### src/rtl/keynsham_dma.sv
`timescale 1ns/1ps
// keynsham_dma
//
// Single-channel word-copy DMA initiator on the keynsham data bus.
// Each word costs one read transaction and one write transaction. Every
// transaction is a one-cycle d_access pulse followed by a wait for the
// responder's registered d_ack.
//
// Optional feature macro: KEYNSHAM_DMA_TIMEOUT_EN
//   defined   : a wait-state counter aborts a transaction after
//               timeout_cycles cycles without d_ack, sets error and ends
//               the transfer through FIN
//   undefined : no counter is built, the engine waits indefinitely and
//               error is tied low
//
// Parameters
//   timeout_cycles : wait cycles tolerated before abort (macro build only)
//   len_width      : width of the transfer length in words
//
// Ports
//   clk, rst_n            : clock, asynchronous active-low reset
//   start                 : one-cycle request, honoured only in IDLE
//   src_addr, dst_addr    : word addresses, latched on an accepted start
//   len                   : word count, latched on an accepted start
//   busy                  : transfer in progress (low in FIN)
//   done                  : one-cycle completion / abort pulse
//   error                 : sticky timeout flag, cleared by next start
//   d_access              : one-cycle bus request per transaction
//   d_addr                : word address, stable from request through ack
//   d_bytesel             : constant 4'hf (full-word accesses only)
//   d_wr_val, d_wr_en     : write data and write strobe (WR_REQ only)
//   d_data, d_ack         : read data and responder acknowledge
//
// state   | meaning
// --------+-----------------------------------------------
// IDLE    | waiting for start
// RD_REQ  | read request pulse at src
// RD_WAIT | waiting for read ack, capture d_data on ack
// WR_REQ  | write request pulse at dst with buffered data
// WR_WAIT | waiting for write ack, advance pointers on ack
// FIN     | one-cycle done pulse

module keynsham_dma #(
  parameter int timeout_cycles = 16,
  parameter int len_width      = 16
) (
  input  logic                 clk,
  input  logic                 rst_n,
  input  logic                 start,
  input  logic [29:0]          src_addr,
  input  logic [29:0]          dst_addr,
  input  logic [len_width-1:0] len,
  output logic                 busy,
  output logic                 done,
  output logic                 error,
  output logic                 d_access,
  output logic [29:0]          d_addr,
  output logic [3:0]           d_bytesel,
  output logic [31:0]          d_wr_val,
  output logic                 d_wr_en,
  input  logic [31:0]          d_data,
  input  logic                 d_ack
);

  typedef enum logic [2:0] {
    IDLE    = 3'd0,
    RD_REQ  = 3'd1,
    RD_WAIT = 3'd2,
    WR_REQ  = 3'd3,
    WR_WAIT = 3'd4,
    FIN     = 3'd5
  } state_t;

  state_t               state, state_nxt;
  logic [29:0]          src_q, dst_q;
  logic [len_width-1:0] cnt_q;
  logic [31:0]          buf_q;
  logic                 start_acc;
  logic                 tmo;

  assign start_acc = (state == IDLE) && start;
  assign d_bytesel = 4'hf;

`ifdef KEYNSHAM_DMA_TIMEOUT_EN
  localparam int tw = (timeout_cycles > 1) ? $clog2(timeout_cycles) : 1;
  localparam logic [tw-1:0] tmo_load = tw'(timeout_cycles - 1);

  logic [tw-1:0] wait_cnt;
  logic          error_q;
  logic          in_wait;

  assign in_wait = (state == RD_WAIT) || (state == WR_WAIT);
  // Counter is reloaded in every REQ cycle, so it reaches zero on the
  // timeout_cycles-th consecutive wait cycle without an ack.
  assign tmo     = in_wait && !d_ack && (wait_cnt == '0);

  always_ff @(posedge clk or negedge rst_n) begin
    if (!rst_n) begin
      wait_cnt <= '0;
    end else if ((state == RD_REQ) || (state == WR_REQ)) begin
      wait_cnt <= tmo_load;
    end else if (in_wait && (wait_cnt != '0)) begin
      wait_cnt <= wait_cnt - 1'b1;
    end
  end

  always_ff @(posedge clk or negedge rst_n) begin
    if (!rst_n) begin
      error_q <= 1'b0;
    end else if (start_acc) begin
      error_q <= 1'b0;
    end else if (tmo) begin
      error_q <= 1'b1;
    end
  end

  assign error = error_q;
`else
  localparam int unused_timeout_cycles = timeout_cycles;

  assign tmo   = 1'b0;
  assign error = 1'b0;
`endif

  // State register
  always_ff @(posedge clk or negedge rst_n) begin
    if (!rst_n) begin
      state <= IDLE;
    end else begin
      state <= state_nxt;
    end
  end

  // Next-state logic
  always_comb begin
    state_nxt = state;
    case (state)
      IDLE: begin
        if (start) begin
          state_nxt = (len == '0) ? FIN : RD_REQ;
        end
      end
      RD_REQ:  state_nxt = RD_WAIT;
      RD_WAIT: begin
        if (d_ack) begin
          state_nxt = WR_REQ;
        end else if (tmo) begin
          state_nxt = FIN;
        end
      end
      WR_REQ:  state_nxt = WR_WAIT;
      WR_WAIT: begin
        if (d_ack) begin
          state_nxt = (cnt_q == len_width'(1)) ? FIN : RD_REQ;
        end else if (tmo) begin
          state_nxt = FIN;
        end
      end
      FIN:     state_nxt = IDLE;
      default: state_nxt = IDLE;
    endcase
  end

  // Datapath: pointers, remaining count and data buffer
  always_ff @(posedge clk or negedge rst_n) begin
    if (!rst_n) begin
      src_q <= '0;
      dst_q <= '0;
      cnt_q <= '0;
      buf_q <= '0;
    end else begin
      if (start_acc && (len != '0)) begin
        src_q <= src_addr;
        dst_q <= dst_addr;
        cnt_q <= len;
      end
      if ((state == RD_WAIT) && d_ack) begin
        buf_q <= d_data;
      end
      // Pointer increments wrap modulo 2^30 by width.
      if ((state == WR_WAIT) && d_ack) begin
        src_q <= src_q + 30'd1;
        dst_q <= dst_q + 30'd1;
        cnt_q <= cnt_q - len_width'(1);
      end
    end
  end

  // Output decode
  always_comb begin
    busy     = 1'b0;
    done     = 1'b0;
    d_access = 1'b0;
    d_wr_en  = 1'b0;
    d_addr   = '0;
    d_wr_val = '0;
    case (state)
      RD_REQ: begin
        busy     = 1'b1;
        d_access = 1'b1;
        d_addr   = src_q;
      end
      RD_WAIT: begin
        busy   = 1'b1;
        d_addr = src_q;
      end
      WR_REQ: begin
        busy     = 1'b1;
        d_access = 1'b1;
        d_wr_en  = 1'b1;
        d_addr   = dst_q;
        d_wr_val = buf_q;
      end
      WR_WAIT: begin
        busy   = 1'b1;
        d_addr = dst_q;
      end
      FIN: begin
        done = 1'b1;
      end
      default: ;
    endcase
  end

endmodule
### config.mk
export PLATFORM = ihp-sg13g2
export DESIGN_NAME = keynsham_dma
export DESIGN_NICKNAME = d
export VERILOG_FILES = /design/src/rtl/keynsham_dma.sv
export SDC_FILE = /design/constraint.sdc
export NUM_CORES = 1
export LEC_CHECK = 0
export ABC_AREA = 0
export BUFFER_PORTS_ARGS = -buffer_cell sg13g2_buf_1
export CORE_UTILIZATION = 35
export CTS_CLUSTER_SIZE = 6
export DETAILED_ROUTE_END_ITERATION = 7
export GPL_TIMING_DRIVEN = 0
export SETUP_SLACK_MARGIN = 0.4
export SLEW_MARGIN = 40
export SYNTH_ARGS = -nofsm -noshare
export SYNTH_HDL_FRONTEND = slang
export SYNTH_SLANG_ARGS = --single-unit
### constraint.sdc
create_clock -name clk -period 3.7 [get_ports clk]
set_input_delay 0.74 -clock clk [delete_from_list [all_inputs] [get_ports clk]]
set_output_delay 0.74 -clock clk [all_outputs]
set_load 0.01 [all_outputs]
### ihp-sg13g2_excerpts/config.mk
# Excerpt of ihp-sg13g2/config.mk
# A value set with ?= is a default, which the design's own settings replace.
export DONT_USE_CELLS += \
sg13g2_lgcp_1 \
sg13g2_sighold \
sg13g2_slgcp_1 \
sg13g2_dfrbp_2
export IO_PLACER_V ?= Metal2
export IO_PLACER_H ?= Metal3
export CORE_MARGIN ?= 17.5
export PLACE_DENSITY ?= 0.65
export MIN_ROUTING_LAYER    ?= Metal2
export MAX_ROUTING_LAYER    ?= Metal5
### ihp-sg13g2_excerpts/tech.lef
# Excerpt of ihp-sg13g2/lef/sg13g2_tech.lef
LAYER Metal2
  TYPE ROUTING ;
  DIRECTION VERTICAL ;
  PITCH 0.48 ;
  WIDTH 0.20 ;
END Metal2
LAYER Metal3
  TYPE ROUTING ;
  DIRECTION HORIZONTAL ;
  PITCH 0.42 ;
  WIDTH 0.20 ;
END Metal3
LAYER Metal4
  TYPE ROUTING ;
  DIRECTION VERTICAL ;
  PITCH 0.48 ;
  WIDTH 0.20 ;
END Metal4
LAYER Metal5
  TYPE ROUTING ;
  DIRECTION HORIZONTAL ;
  PITCH 0.42 ;
  WIDTH 0.20 ;
END Metal5
# Excerpt of ihp-sg13g2/lef/sg13g2_stdcell.lef
SITE CoreSite
  CLASS CORE ;
  SIZE 0.48 BY 3.78 ;
END CoreSite
### ihp-sg13g2_excerpts/setRC.tcl
# Excerpt of ihp-sg13g2/setRC.tcl
# kohm/um and pF/um, for estimates until the routed wires are extracted.
set_layer_rc -layer Metal2 -resistance 2.53519E-03 -capacitance 1.69121E-04
set_layer_rc -layer Metal3 -resistance 1.54329E-03 -capacitance 1.82832E-04
set_layer_rc -layer Metal4 -resistance 6.31424E-04 -capacitance 1.66454E-04
set_layer_rc -layer Metal5 -resistance 6.84051E-04 -capacitance 8.57431E-05
set_wire_rc -signal -resistance 2.07259E-03 -capacitance 1.73072E-04
set_wire_rc -clock -resistance 2.48603E-03 -capacitance 1.44812E-04
### ihp-sg13g2_excerpts/cells.lib
/* Excerpt of the cell library that the flow read, with its values unchanged. It holds, for a
   selection of cell families, the type with the most total area after synthesis of run 1. Some
   cells of the worst setup path after layout of run 1 are included. Delay tables are given for some
   arcs of that path, cut to the rows and columns near its slews and loads. Of an arc's conditions,
   only those that set its delay on the path are kept. Everything else is left out. */
/* ihp-sg13g2/lib/sg13g2_stdcell_typ_1p20V_25C.lib */
library (sg13g2_stdcell_typ_1p20V_25C) {
  delay_model : table_lookup;
  capacitive_load_unit (1,pf);
  leakage_power_unit : "1pW";
  time_unit : "1ns";
  voltage_unit : "1V";
  input_threshold_pct_fall : 50;
  input_threshold_pct_rise : 50;
  nom_temperature : 25;
  nom_voltage : 1.2;
  output_threshold_pct_fall : 50;
  output_threshold_pct_rise : 50;
  slew_lower_threshold_pct_fall : 20;
  slew_lower_threshold_pct_rise : 20;
  slew_upper_threshold_pct_fall : 80;
  slew_upper_threshold_pct_rise : 80;
  operating_conditions (sg13g2_stdcell_typ_1p20V_25C) {
    process : 1;
    temperature : 25;
    voltage : 1.2;
  }
  lu_table_template (TIMING_DELAY_7x7ds1) {
    variable_1 : input_net_transition;
    variable_2 : total_output_net_capacitance;
  }
  cell (sg13g2_a21o_1) {
    area : 12.7008;
    pin (X) {
      direction : "output";
      function : "((A1*A2)+B1)";
      timing () {
        related_pin : "B1";
        timing_sense : positive_unate;
        timing_type : combinational;
        when : "(A1 * !A2)";
        cell_rise (TIMING_DELAY_7x7ds1) {
          index_1 ("0.0966, 0.174");
          index_2 ("0.001, 0.0234");
          values ( \
            "0.0869486, 0.154797", \
            "0.1082, 0.178382" \
          );
        }
      }
    }
    pin (A1) {
      direction : "input";
      capacitance : 0.00271758;
      rise_capacitance : 0.00270998;
      fall_capacitance : 0.00272519;
    }
    pin (A2) {
      direction : "input";
      capacitance : 0.00280734;
      rise_capacitance : 0.00285139;
      fall_capacitance : 0.00276328;
    }
    pin (B1) {
      direction : "input";
      capacitance : 0.00263163;
      rise_capacitance : 0.00269596;
      fall_capacitance : 0.00256731;
    }
  }
  cell (sg13g2_a22oi_1) {
    area : 10.8486;
    cell_leakage_power : 138.865;
    pin (Y) {
      direction : "output";
      function : "!((A1*A2)+(B1*B2))";
      timing () {
        related_pin : "B1";
        timing_sense : negative_unate;
        timing_type : combinational;
        when : "(A1 * !A2)";
        cell_fall (TIMING_DELAY_7x7ds1) {
          index_1 ("0.174, 0.3294, 0.6408");
          index_2 ("0.001, 0.0234, 0.039");
          values ( \
            "0.0807496, 0.201356, 0.269038", \
            "0.101953, 0.253105, 0.329126", \
            "0.129183, 0.333669, 0.427206" \
          );
        }
      }
    }
    pin (A1) {
      direction : "input";
      capacitance : 0.00310361;
      rise_capacitance : 0.00308057;
      fall_capacitance : 0.00312665;
    }
    pin (A2) {
      direction : "input";
      capacitance : 0.00309569;
      rise_capacitance : 0.00314706;
      fall_capacitance : 0.00304433;
    }
    pin (B1) {
      direction : "input";
      capacitance : 0.00303787;
      rise_capacitance : 0.00317505;
      fall_capacitance : 0.0029007;
    }
    pin (B2) {
      direction : "input";
      capacitance : 0.00301539;
      rise_capacitance : 0.00307879;
      fall_capacitance : 0.002952;
    }
  }
  cell (sg13g2_and2_1) {
    area : 9.072;
    pin (X) {
      direction : "output";
      function : "(A*B)";
      timing () {
        related_pin : "B";
        timing_sense : positive_unate;
        timing_type : combinational;
        cell_rise (TIMING_DELAY_7x7ds1) {
          index_1 ("0.0186, 0.0966");
          index_2 ("0.001, 0.0234");
          values ( \
            "0.0708644, 0.139707", \
            "0.101782, 0.171414" \
          );
        }
      }
    }
    pin (A) {
      direction : "input";
      capacitance : 0.00254256;
      rise_capacitance : 0.00254437;
      fall_capacitance : 0.00254074;
    }
    pin (B) {
      direction : "input";
      capacitance : 0.00253612;
      rise_capacitance : 0.0025895;
      fall_capacitance : 0.00248274;
    }
  }
  cell (sg13g2_buf_1) {
    area : 7.2576;
    pin (X) {
      direction : "output";
      function : "A";
      timing () {
        related_pin : "A";
        timing_sense : positive_unate;
        timing_type : combinational;
        cell_rise (TIMING_DELAY_7x7ds1) {
          index_1 ("0.0186, 0.0966, 0.174");
          index_2 ("0.001, 0.0234, 0.039, 0.0648, 0.108");
          values ( \
            "0.0497009, 0.115315, 0.158891, 0.230819, 0.350969", \
            "0.0829743, 0.149228, 0.192875, 0.26469, 0.385024", \
            "0.103788, 0.170779, 0.214343, 0.286279, 0.406452" \
          );
        }
      }
    }
    pin (A) {
      direction : "input";
      capacitance : 0.00226339;
      rise_capacitance : 0.00229273;
      fall_capacitance : 0.00223405;
    }
  }
  cell (sg13g2_dfrbpq_1) {
    area : 48.9888;
    cell_leakage_power : 510.516;
    pin (Q) {
      direction : "output";
      function : "IQ";
      timing () {
        related_pin : "CLK";
        timing_sense : non_unate;
        timing_type : rising_edge;
        cell_rise (TIMING_DELAY_7x7ds1) {
          index_1 ("0.0186, 0.0966");
          index_2 ("0.001, 0.0234");
          values ( \
            "0.156312, 0.221556", \
            "0.193883, 0.259702" \
          );
        }
      }
    }
    pin (CLK) {
      direction : "input";
      capacitance : 0.00276968;
      rise_capacitance : 0.00296935;
      fall_capacitance : 0.00253673;
    }
    pin (D) {
      direction : "input";
      capacitance : 0.00141962;
      rise_capacitance : 0.00140953;
      fall_capacitance : 0.00142972;
    }
    pin (RESET_B) {
      direction : "input";
      capacitance : 0.00508666;
      rise_capacitance : 0.00509659;
      fall_capacitance : 0.00507838;
    }
    ff (IQ,IQN) {
      clear : "RESET_B'";
      clocked_on : "CLK";
      next_state : "D";
    }
  }
  cell (sg13g2_inv_1) {
    area : 5.4432;
    pin (Y) {
      direction : "output";
      function : "!(A)";
      timing () {
        related_pin : "A";
        timing_sense : negative_unate;
        timing_type : combinational;
        cell_rise (TIMING_DELAY_7x7ds1) {
          index_1 ("0.0186, 0.0966");
          index_2 ("0.001, 0.0234");
          values ( \
            "0.0205647, 0.0848969", \
            "0.0398334, 0.127379" \
          );
        }
      }
    }
    pin (A) {
      direction : "input";
      capacitance : 0.00286745;
      rise_capacitance : 0.0029192;
      fall_capacitance : 0.00281571;
    }
  }
  cell (sg13g2_mux2_1) {
    area : 18.144;
    cell_leakage_power : 246.339;
    pin (X) {
      direction : "output";
      function : "(!S*A0)+(S*A1)";
    }
    pin (A0) {
      direction : "input";
      capacitance : 0.00278055;
      rise_capacitance : 0.00282301;
      fall_capacitance : 0.00273808;
    }
    pin (A1) {
      direction : "input";
      capacitance : 0.00288461;
      rise_capacitance : 0.0029269;
      fall_capacitance : 0.00284232;
    }
    pin (S) {
      direction : "input";
      capacitance : 0.00505031;
      rise_capacitance : 0.00509659;
      fall_capacitance : 0.00500403;
    }
  }
  cell (sg13g2_nor2b_1) {
    area : 9.072;
    pin (Y) {
      direction : "output";
      function : "!(A+!B_N)";
      timing () {
        related_pin : "B_N";
        timing_sense : positive_unate;
        timing_type : combinational;
        cell_rise (TIMING_DELAY_7x7ds1) {
          index_1 ("0.0186, 0.0966");
          index_2 ("0.001, 0.0234, 0.039");
          values ( \
            "0.0718906, 0.203199, 0.292994", \
            "0.105429, 0.236985, 0.327056" \
          );
        }
      }
    }
    pin (A) {
      direction : "input";
      capacitance : 0.00292348;
      rise_capacitance : 0.00299738;
      fall_capacitance : 0.00284958;
    }
    pin (B_N) {
      direction : "input";
      capacitance : 0.00226593;
      rise_capacitance : 0.00229613;
      fall_capacitance : 0.00223574;
    }
  }
}
# Use of the excerpt's cells after synthesis of run 1
# synth_cells_by_type
cell	n	area_um2
dfrbpq_1	111	5437.8
mux2_1	38	689.5
a22oi_1	59	640.1
and2_1	50	453.6
buf_1	56	406.4
inv_1	64	348.4
nor2b_1	10	90.7
a21o_1	6	76.2
types not in the excerpt (25)	395	3775.8
total	789	11918.4

# Cell delays on the worst setup path of the routed design of run 1
# Extracted parasitics: loads include the wires, and delays are computed at the effective capacitance, not at the whole load.
# layout_launch
path_kind	register to output
launch_clock_arrival_ns	0.3031
# layout_arcs
cell	pins	edge_in_out	input_wire_delay_ns	in_slew_ns	load_cap_pF	cell_delay_ns
dfrbpq_1	CLK->Q	rise->rise	0.0000	0.0300	0.0031	0.1678
buf_2	A->X	rise->rise	0.0000	0.0245	0.0324	0.1069
nor2b_1	B_N->Y	rise->rise	0.0003	0.0751	0.0069	0.1309
and2_1	B->X	rise->rise	0.0001	0.0784	0.0025	0.0992
buf_1	A->X	rise->rise	0.0000	0.0260	0.0304	0.1378
a21o_1	B1->X	rise->rise	0.0006	0.1297	0.0031	0.1025
buf_1	A->X	rise->rise	0.0000	0.0323	0.0392	0.1651
buf_1	A->X	rise->rise	0.0010	0.1650	0.0245	0.1710
buf_1	A->X	rise->rise	0.0005	0.1067	0.0484	0.2212
a22oi_1	B1->Y	rise->fall	0.0002	0.2017	0.0091	0.1301
inv_1	A->Y	fall->rise	0.0002	0.0960	0.0030	0.0473
buf_1	A->X	rise->rise	0.0000	0.0357	0.0127	0.0913
# layout_path_end
arrival_ns	1.8771
t_required_ns	2.9600
path_slack_ns	1.0829

==> results of run 1 <==
## where the power goes
group	internal (mW)	switching, mW	total [mW]
registers	2.42	0.305	2.72
logic	0.726	1.07	1.80
clock network	0.649	0.352	1.00
## synth_stat cells (3+ instances only)
master / instances
a21o_1: 6
a21oi_1: 35
a221oi_1: 10
a22oi_1: 59
and2_1: 50
and3_1: 7
and4_1: 9
buf_1: 56
buf_2: 14
dfrbpq_1: 111
inv_1: 64
mux2_1: 38
nand2_1: 62
nand2b_1: 9
nand3_1: 57
nand3b_1: 4
nand4_1: 31
nor2_1: 38
nor2b_1: 10
nor3_1: 26
nor4_1: 16
nor4_2: 3
o21ai_1: 43
or2_1: 10
or3_1: 4
or4_1: 5
xnor2_1: 3
xor2_1: 3
## final cells by class
cell class / count / area, sq um / area share (%)
multi-input cells: 539 / 5525 / 38.32
flip-flops and latches: 111 / 5438 / 37.72
repair buffers: 237 / 1720 / 11.93
clock buffers: 17 / 749.3 / 5.198
plain buffers: 73 / 595.1 / 4.128
inverters: 64 / 348.4 / 2.416
tie cells: 5 / 36.29 / 0.2517
clock inverters: 1 / 5.443 / 0.03775
## worst max-delay path, stage by stage, from the launching register on
cell and delay, ns:
dfrbpq_1 0.17, buf_2 0.11, nor2b_1 0.13, and2_1 0.10, buf_1 0.14, a21o_1 0.10, buf_1 0.17, buf_1 0.17
buf_1 0.22, a22oi_1 0.13, inv_1 0.05, buf_1 0.09
## routing by layer
metal | vias to the layer above | GRT usage (%) | part of all wire, %
Metal1 | 3371 | - | -
Metal2 | 3169 | 20.55 | 45
Metal3 | 220 | 16.53 | 50
Metal4 | 9 | 0.8307 | 5.0
Metal5 | - | 0 | 0.19
## final timing paths
kind / end / start / cells after the start / slack [ns]
min in group asynchronous: dst_q[24] / rst_n / 2 / 0.90
max in group asynchronous: dst_q[25] / rst_n / 5 / 2.01
max reg2reg: dst_q[12] / state[1] / 10 / 1.74
max: d_addr[15] / state[0] / 11 / 1.08
min: buf_q[2] / buf_q[2] / 1 / 0.32
min reg2reg: buf_q[2] / buf_q[2] / 1 / 0.32
## registers in the layout, indices dropped and copies added (netlist names)
name,count
buf_q,32
state,3
src_q,30
dst_q,30
cnt_q,16
## stage by stage
stage	TNS, ns	setup slack [ns]	utilization (%)
floorplan	0	1.868	-
global placement	-4.707	-0.09308	39.65
detailed placement	0	1.189	40.96
CTS	0	1.021	43.22
global route	0	0.8800	43.22
finish	0	1.083	43.22
## kinds of logic after synthesis
group / after synthesis / synth area share [%]
simple gates: 342 / 26.66
compound gates: 153 / 13.16
buf+inv: 137 / 7.916
flops: 111 / 45.62
mux: 38 / 5.785
xor+xnor: 6 / 0.7307
other cells: 2 / 0.1218
==> run summary, run 1 <==
The flow ran to the end, but the final reports show violations. The final reports fail on max-fanout violations. Entering global routing, the biggest net connects 17 pins. The total of endpoints with negative setup slack in the final report is 0.

The number of iterations in the first detailed-routing pass is 4. The number of max-fanout violations in the final report came out at 1. The highest clock rate came out at 0.3821 GHz. The die is 219.6 microns wide. The max-capacitance violation count came out at 0. STA puts the critical path data arrival time at 1.88 ns. The synthesized area is 11920 sq um. The critical path class is reg2out. The top cell types in the final layout, fill and taps aside, are buf_1 (293), dfrbpq_1 (111), inv_1 (65).

Summing all non-filler instances in the final layout gives an area of 14420 sq um. The total number of H-tree levels came out at 4. The worst IR drop on VDD came out at 5674 uV. The wire length on Metal3 came out at 17.09 mm.

After synthesis, the cell types taking the most area are dfrbpq_1 (46%), mux2_1 (5.8%), a22oi_1 (5.4%), nand3_1 (4.3%), and2_1 (3.8%). Cells with a size suffix above 1 make up 3.629% of the layout. The detailed router put a total of 15.52 mm of wire on Metal2.

The fill cell total of the finished layout is 2089. The library cell used most frequently in the layout, excluding fill and tap cells, is buf_1. The power per standard cell area came out at 382.7 nW/um^2. Buffers placed on the I/O ports in this run total 177. Hold timing on the final database bottoms out at a slack of 0.3151 ns. The final count of pins violating max slew is 0. The total DRC errors in the routed layout came out at 0. The final clock period utilization by the worst path is 70.73%.

The cell total after placement came out at 1029. The via count of the first global-routing pass is 6912. The post-synthesis area per instance came out at 15.11 sq um. The post-detailed-placement cell area came out at 13660 sq um. The worst-case clock buffer depth came out at 2. The largest fanout on the critical path came out at 8.

The number of primary I/O pins came out at 183. 0 antenna diodes ended up in the layout. The number of distinct standard cells referenced by the synthesized netlist came out at 33. The number of sinks handled by clock tree synthesis came out at 111. Summed over all instances, the cell type with the most area after synthesis is dfrbpq_1. The overall die area came out at 48200 sq um. The non-filler instance count after layout came out at 1047.

The min-delay analysis places its worst path in the category reg2reg. STA classifies the critical path startpoint as a register. Once detail routing completed, the nets flagged for antenna violations numbered 0. The global-route wire length before repair came out at 50.45 mm.

The half-perimeter wire length after detailed placement is 27.53 mm. In the global route stage, overall resource usage came out at 9.373%. The measured slew at the worst slew-check pin came out at 0.4134 ns.

The total power after layout came out at 5.518 mW. The clock slew seen by the registers of the worst setup and hold paths came out at 0.03 ns. The smallest clock period supported by the final layout is computed as 2.617 ns. The fraction of post-synthesis cell area in the top cell type by area is 45.62%.

The global route total overflow is 0. Counting every instance in the synthesized netlist gives 789. For this run, the leading register cell type out of synthesis is dfrbpq_1. The critical path endpoint category is a primary output.

The CTS buffer count is 17. The number of tap instances came out at 0. The detailed-route wire length per cell came out at 32.84 microns. At the end of routability-driven placement, the weighted congestion stood at 0.5592. The initial utilization of the core area, before any placement, comes to 35.74%. The via count came out at 6769. The leakage power came out at 1246 nW. The area growth from synthesis to layout is 20.94%. Data on the critical path is required at its endpoint by 2.96 ns.

After clock tree synthesis, the repair step resized 0 gates. The number of antenna violations at the first check in global routing came out at 0. The clock latency on the worst-skew pair is 0.30 ns. The die is 219.6 microns tall.

The cell sitting at the root of the clock tree is a buf_8. The fraction of the yosys area taken by sequential cells came out at 45.62%. The number of rows in the core area is 48. The total Metal4 wirelength after detailed routing is 1.702 mm.

The post-layout net count came out at 1160. The buffer count from post-CTS setup fixing is 0. The largest clock skew in the final design came out at 0.004918 ns.

The worst slew margin relative to its limit came out at 83.51%. The total area inside the core boundary comes to 33360 sq um. The count of routing violations after the opening detailed-route iteration is 439. Setup repair after global routing left no endpoint under its margin. TritonCTS built the clock tree.

The count of final hold-check violations is 0. The via density per instance is 6.465. The total of flip-flops plus latches after synthesis is 111. The cts-stage hold buffer count came out at 0. The count of synthesis-stage warnings from yosys came out at 1. Wires add up to 34.38 mm.
Note: power is estimated with default switching activity, not from simulation.
==> run 2: changes to the inputs <==
==> constraint.sdc (replaced) <==
create_clock -name clk -period 2.25 [get_ports clk]
set_input_delay 0.45 -clock clk [delete_from_list [all_inputs] [get_ports clk]]
set_output_delay 0.45 -clock clk [all_outputs]
set_load 0.01 [all_outputs]
==> run summary, run 2 (synthesized netlist as in run 1, its figures left out) <==
The CTS buffer count is 17 (unchanged). The largest fanout on the critical path is 8 (unchanged). The worst setup path is launched from a register. The clock period could shrink to 1.900 ns. The max-capacitance violation count is 0 (unchanged). The total of endpoints with negative setup slack in the final report is 0 (unchanged).

The number of tap instances is 0 (unchanged). The clock slew seen by the registers of the worst setup and hold paths was 0.03 ns (about the same). The tightest min-delay check is of the in2reg type. The final count of pins violating max slew is 0 (unchanged). The via count of the first global-routing pass was 6923 (+0.16%). The dominant cell type by count on the critical path is buf_8. The global-route wire length before repair was 50.71 mm (+0.51%). The area of the core is 33360 sq um (unchanged). The largest net degree at the start of global routing is 17 (unchanged). The overall die area is 48200 sq um (unchanged). The detailed-route wire length per cell came out at 32.75 microns (-0.29%). The number of buffers and inverters on the critical path came out at 7 (unchanged). The area growth from synthesis to layout came out at 25.21%.

The half-perimeter wire length after detailed placement came out at 27.53 mm (unchanged). The number of antenna violations at the first check in global routing came out at 0 (unchanged). Of the available clock period, the critical path in the final layout requires 84.42%.

The via count came to 6828 (+0.87%). The worst-case register-to-register setup slack came out at 0.54 ns (-1.20 ns). The final setup slack of the worst path is 0.3505 ns (-0.7324 ns). The initial cell density of the core was 35.74% (unchanged). The leakage power came to 1231 nW (-1.2%).

The post-layout net count came out at 1174 (+1.2%). The clock root buffer is buf_8. Leaving out fill and tap cells, the most frequent cell in the layout is buf_1. The final design utilization is 44.75% (+1.5 points).

The worst setup path is captured at a primary output. The worst-case clock buffer depth is 2 (unchanged). The number of iterations in the first detailed-routing pass came out at 5 (+1). Walking the worst path, the cells encountered are buf_8 -> nor2b_2 -> and2_1 -> buf_8 -> a21o_1 -> buf_8 -> buf_16 -> buf_16 -> a22oi_1 -> inv_1 -> buf_2.

The number of primary I/O pins is 183 (unchanged). The via density per instance is 6.435 (-0.46%). The highest clock rate is 0.5264 GHz. The master of the slowest instance on the critical path is dfrbpq_1. The count of final hold-check violations came out at 0 (unchanged). Setup repair after global routing could not meet its margin everywhere. The total DRC errors in the routed layout came to 0 (unchanged). The total number of H-tree levels is 4 (unchanged). The antenna cell count is 0 (unchanged). The clock latency on the worst-skew pair is 0.30 ns (about the same). The flow ran to the end, but the final reports show violations.

The critical path class is reg2out. The setup slack at placement came out at 0.02873 ns (-1.160 ns). The power per standard cell area came out at 638.1 nW/um^2 (+67%). The worst slew margin relative to its limit was 84.13% (+0.61 points).

In the final layout, the registers with the most flip-flops are buf_q x32, dst_q x30, src_q x30. The clock tree from TritonCTS is done. The register ranked first by flip-flop count is buf_q.

The weighted congestion reported at the end of routability-driven placement was 0.5592 (unchanged). The cts-stage hold buffer count was 0 (unchanged). The signal arrival time at the worst endpoint came out at 1.45 ns (-0.43 ns). The total power after layout came out at 9.523 mW (+73%). The overall die width came out at 219.6 microns (unchanged). The number of I/O port buffers came out at 177 (unchanged). The worst path required time is 1.80 ns (-1.16 ns).

The global router's overall resource usage is 9.417% (+0.044 points). The largest clock skew in the final design came out at 0.004415 ns (-0.0005031 ns). The count of routing violations after the opening detailed-route iteration is 467 (+6.4%). The worst IR drop on VDD came out at 9774 uV (+72%). The number of sinks handled by clock tree synthesis came out at 111 (unchanged). The number of rows in the core area is 48 (unchanged). The die boundary height came out at 219.6 microns (unchanged).

The checks that failed: max-fanout violations. Leaving out fill and tap cells, the most frequent cells in the layout are buf_1 (242), dfrbpq_1 (111), inv_1 (65). The sum of routed wire length over all layers is 34.74 mm (+1.0%). The longest individual stage delay on the worst path came out at 0.18 ns (-0.04 ns). The category of cells accounting for the largest share of critical-path delay is buffers and inverters. The number of flip-flops in the largest register came out at 32 (unchanged).

The fraction of layout cells with a size suffix above 1 is 9.991% (+6.4 points). The measured slew at the worst slew-check pin is 0.3980 ns (-0.01536 ns). The remaining antenna violation count is 0 (unchanged). The number of max-fanout violations in the final report came out at 1 (unchanged).

The global route total overflow came to 0 (unchanged).
==> run 2: metrics by stage <==
step	instance area (sq um)	TNS [ns]	std cells	hold slack, ns
final	14930	0	1061	0.3053
after global routing	14930	0	1061	0.2952
after CTS	14770	0	1054	0.2902
after detailed placement	13660	0	1029	0.3085
after global placement	13230	-133.22	969	0.2980
after floorplan	11940	0	792	0.2809
==> run 2: worst reg2reg max path: cells and delay by family, from the launching register on <==
| kind | cells | stage delay [ns] |
|---|---|---|
| simple gates | 4 | 0.48 |
| buf+inv | 6 | 0.93 |
| flops | 1 | 0.17 |
==> run 2: final timing paths <==
path / end / from / cells after the start
worst max-delay path: d_addr[23] / state[0] / 11
worst min-delay path: dst_q[1] / dst_addr[1] / 3
worst max register to register: src_q[17] / state[2] / 10
worst min register to register: buf_q[7] / buf_q[7] / 1
max in group asynchronous: dst_q[25] / rst_n / 5
min in group asynchronous: dst_q[24] / rst_n / 2
==> run 2: layout make-up <==
class | count | area (sq um)
clock buffer | 17 | 749.3
timing repair buffer | 251 | 2077
sequential | 111 | 5438
clock inverter | 1 | 5.443
inverter | 64 | 348.4
fill | 2054 | 18430
multi-input combinational | 539 | 5538
buffer | 73 | 733.0
tie | 5 | 36.29
==> run 2: what timing repair did <==
item	4_1_cts	5_1_grt
resized for setup	65	25
pin swaps	17	9
cloned	0	0
setup buffers	7	7
setup endpoints to repair	91	104
endpoints found under the hold margin	0	0
==> run 2: power by group <==
part	internal (mW)	switching, mW
sequential	3.97	0.506
clock	1.07	0.578
combinational	1.57	1.83
total	6.61	2.91
==> run 2: routing by layer <==
metal	vias to the layer above	track usage, %	wire length, microns
Metal5	-	0	67
Metal4	6	0.5842	1712
Metal3	236	16.49	17050
Metal2	3184	21.04	15920
Metal1	3402	-	-
==> run 3: changes to the inputs <==
==> constraint.sdc (replaced) <==
create_clock -name clk -period 2 [get_ports clk]
set_input_delay 0.4 -clock clk [delete_from_list [all_inputs] [get_ports clk]]
set_output_delay 0.4 -clock clk [all_outputs]
set_load 0.01 [all_outputs]
==> run summary, run 3 (synthesized netlist as in run 1, its figures left out) <==
The area of the core came out at 33360 sq um (unchanged). In the layout the commonest cells are buf_1 (190), dfrbpq_1 (110), buf_2 (94). STA classifies the critical path startpoint as a register. The number of rows in the core area is 48 (unchanged).

The final clock period utilization by the worst path is 92.33%. The power per standard cell area came out at 712.0 nW/um^2 (+12%). TritonCTS built the clock tree. The area growth from synthesis to layout is 30.30%.

The largest registers in the layout are buf_q x32, dst_q x30, src_q x30. The global route total overflow came out at 0 (unchanged). The count of final hold-check violations came out at 0 (unchanged).

The antenna cell count came out at 0 (unchanged). The shortest period the worst path allows is 1.847 ns. The critical hold path startpoint is dst_addr[1]. The overall die width came to 219.6 microns (unchanged).

The worst path required time is 1.60 ns (-0.20 ns). The total number of H-tree levels is 4 (unchanged). The sum of routed wire length over all layers is 35.48 mm (+2.1%). The clock slew seen by the registers of the worst setup and hold paths is 0.03 ns (about the same). The number of sinks handled by clock tree synthesis is 111 (unchanged). The total of endpoints with negative setup slack in the final report came to 0 (unchanged). The worst IR drop on VDD was 11980 uV (+23%). The worst register-to-register path begins at dst_q[0]. The setup TNS is 0 ns (unchanged). The largest net degree at the start of global routing is 17 (unchanged).

The count of routing violations after the opening detailed-route iteration is 448 (-4.1%). The final count of pins violating max slew came out at 0 (unchanged). The weighted congestion reported at the end of routability-driven placement was 0.5592 (unchanged). Ranked by flip-flop count, first place goes to buf_q.

The overall die area came out at 48200 sq um (unchanged). The critical path starts at state[0]. The global-route wire length before repair is 51.62 mm (+1.8%). The half-perimeter wire length after detailed placement is 27.53 mm (unchanged).

The number of iterations in the first detailed-routing pass is 5 (unchanged). The via count of the first global-routing pass is 6989 (+0.95%). The detailed-route wire length per cell came out at 33.07 microns (+0.98%).

The worst-case clock buffer depth is 2 (unchanged). The number of I/O port buffers was 177 (unchanged). The max-capacitance violation count is 0 (unchanged). The global router's overall resource usage came out at 9.584% (+0.17 points). The number of primary I/O pins is 183 (unchanged).

The cts-stage hold buffer count is 0 (unchanged). The critical path endpoint category is a primary output. The flow ran to the end, but the final reports show violations. The leakage power is 1214 nW (-1.4%).

The via count is 6899 (+1.0%). The remaining antenna violation count is 0 (unchanged). The CTS buffer count was 17 (unchanged). The class of the tightest hold or removal check is in2reg. The via density per instance came out at 6.430 (about the same). The critical path is of the reg2out type. The number of flip-flops in the largest register is 32 (unchanged).

The total power after layout came out at 11.06 mW (+16%). The final reports fail on max-fanout violations. The clock latency on the worst-skew pair is 0.30 ns (about the same). The number of max-fanout violations in the final report was 1 (unchanged). The largest clock skew in the final design came out at 0.006159 ns (+0.001744 ns). The signal arrival time at the worst endpoint came out at 1.45 ns (about the same). The measured slew at the worst slew-check pin came out at 0.3564 ns (-0.04165 ns). The number of antenna violations at the first check in global routing is 0 (unchanged).

Derived from the worst setup path, the maximum achievable clock frequency is 0.5415 GHz. The commonest non-fill, non-tap cell in the layout is buf_1. The total DRC errors in the routed layout was 0 (unchanged).

The number of tap instances is 0 (unchanged). The worst slew margin relative to its limit is 85.79% (+1.7 points). The initial cell density of the core came out at 35.74% (unchanged). The largest fanout on the critical path came out at 8 (unchanged). The fraction of layout cells with a size suffix above 1 is 16.40% (+6.4 points). The clock root buffer is buf_8.

The die boundary height is 219.6 microns (unchanged). The post-layout net count is 1186 (+1.0%). Setup repair after global routing could not meet its margin everywhere.
## run 3: changes by cell type in the layout (fill, tap and decap cells not counted), moves of 2 or more
cell,delta
nand2_2,+2
buf_16,+3
buf_4,+18
nor4_2,+2
buf_1,-52
nand2_1,-2
buf_8,+11
nor4_1,-2
buf_2,+32
## run 3: cell type report
class,instances,area (sq um)
clock buffer,17,749.3
timing repair buffer,263,2531
buffer,73,849.1
fill,2009,17820
clock inverter,1,5.443
tie,5,36.29
inverter,64,348.4
multi-input combinational,539,5574
sequential,111,5440
## run 3: what timing repair did
action	in CTS	in global routing
gates resized for setup	137	62
setup buffers	15	11
pin swaps	19	16
setup endpoints to repair	124	129
## run 3: final timing paths
path,slack (ns),endpoint,depth (start not counted)
setup reg to reg,0.46,dst_q[29],8
max in group asynchronous,0.64,dst_q[27],5
hold / removal,0.26,dst_q[1],3
setup / recovery,0.15,d_wr_val[17],12
min in group asynchronous,0.56,dst_q[24],2
hold reg to reg,0.32,buf_q[6],1
## run 3: metal layers
metal,share of wire (%),global-route usage [%],wire (microns),vias up
Metal1,-,-,-,3428
Metal2,46,21.24,16450,3252
Metal3,48,16.69,17190,215
Metal4,5.1,0.8854,1799,4
Metal5,0.12,0,41,-
## run 3: critical path, cell delays in order, from the launching register on
cell and delay [ns]:
dfrbpq_1 0.19, buf_8 0.07, nor2b_2 0.10, and2_1 0.10, buf_8 0.07, buf_1 0.08
buf_8 0.08, buf_8 0.07, buf_16 0.07, buf_16 0.06, buf_16 0.06, and2_1 0.09
buf_2 0.09
## run 3: power breakdown
part | switching, mW | internal, mW
registers | 0.575 | 4.47
clock network | 0.651 | 1.20
logic | 2.11 | 2.05
total | 3.34 | 7.72
## run 3: per-stage QoR
step	hold WS [ns]	utilization (%)	cells	cell area, sq um	setup slack (ns)
3_3_place_gp	0.2980	39.65	969	13230	-1.453
6_report	0.2555	46.57	1073	15530	0.1533
5_1_grt	0.2494	46.57	1073	15530	0.05938
3_5_place_dp	0.3085	40.96	1029	13660	-0.1713
2_1_floorplan	0.2809	-	792	11940	0.5079
4_1_cts	0.2402	45.24	1062	15090	0.1328
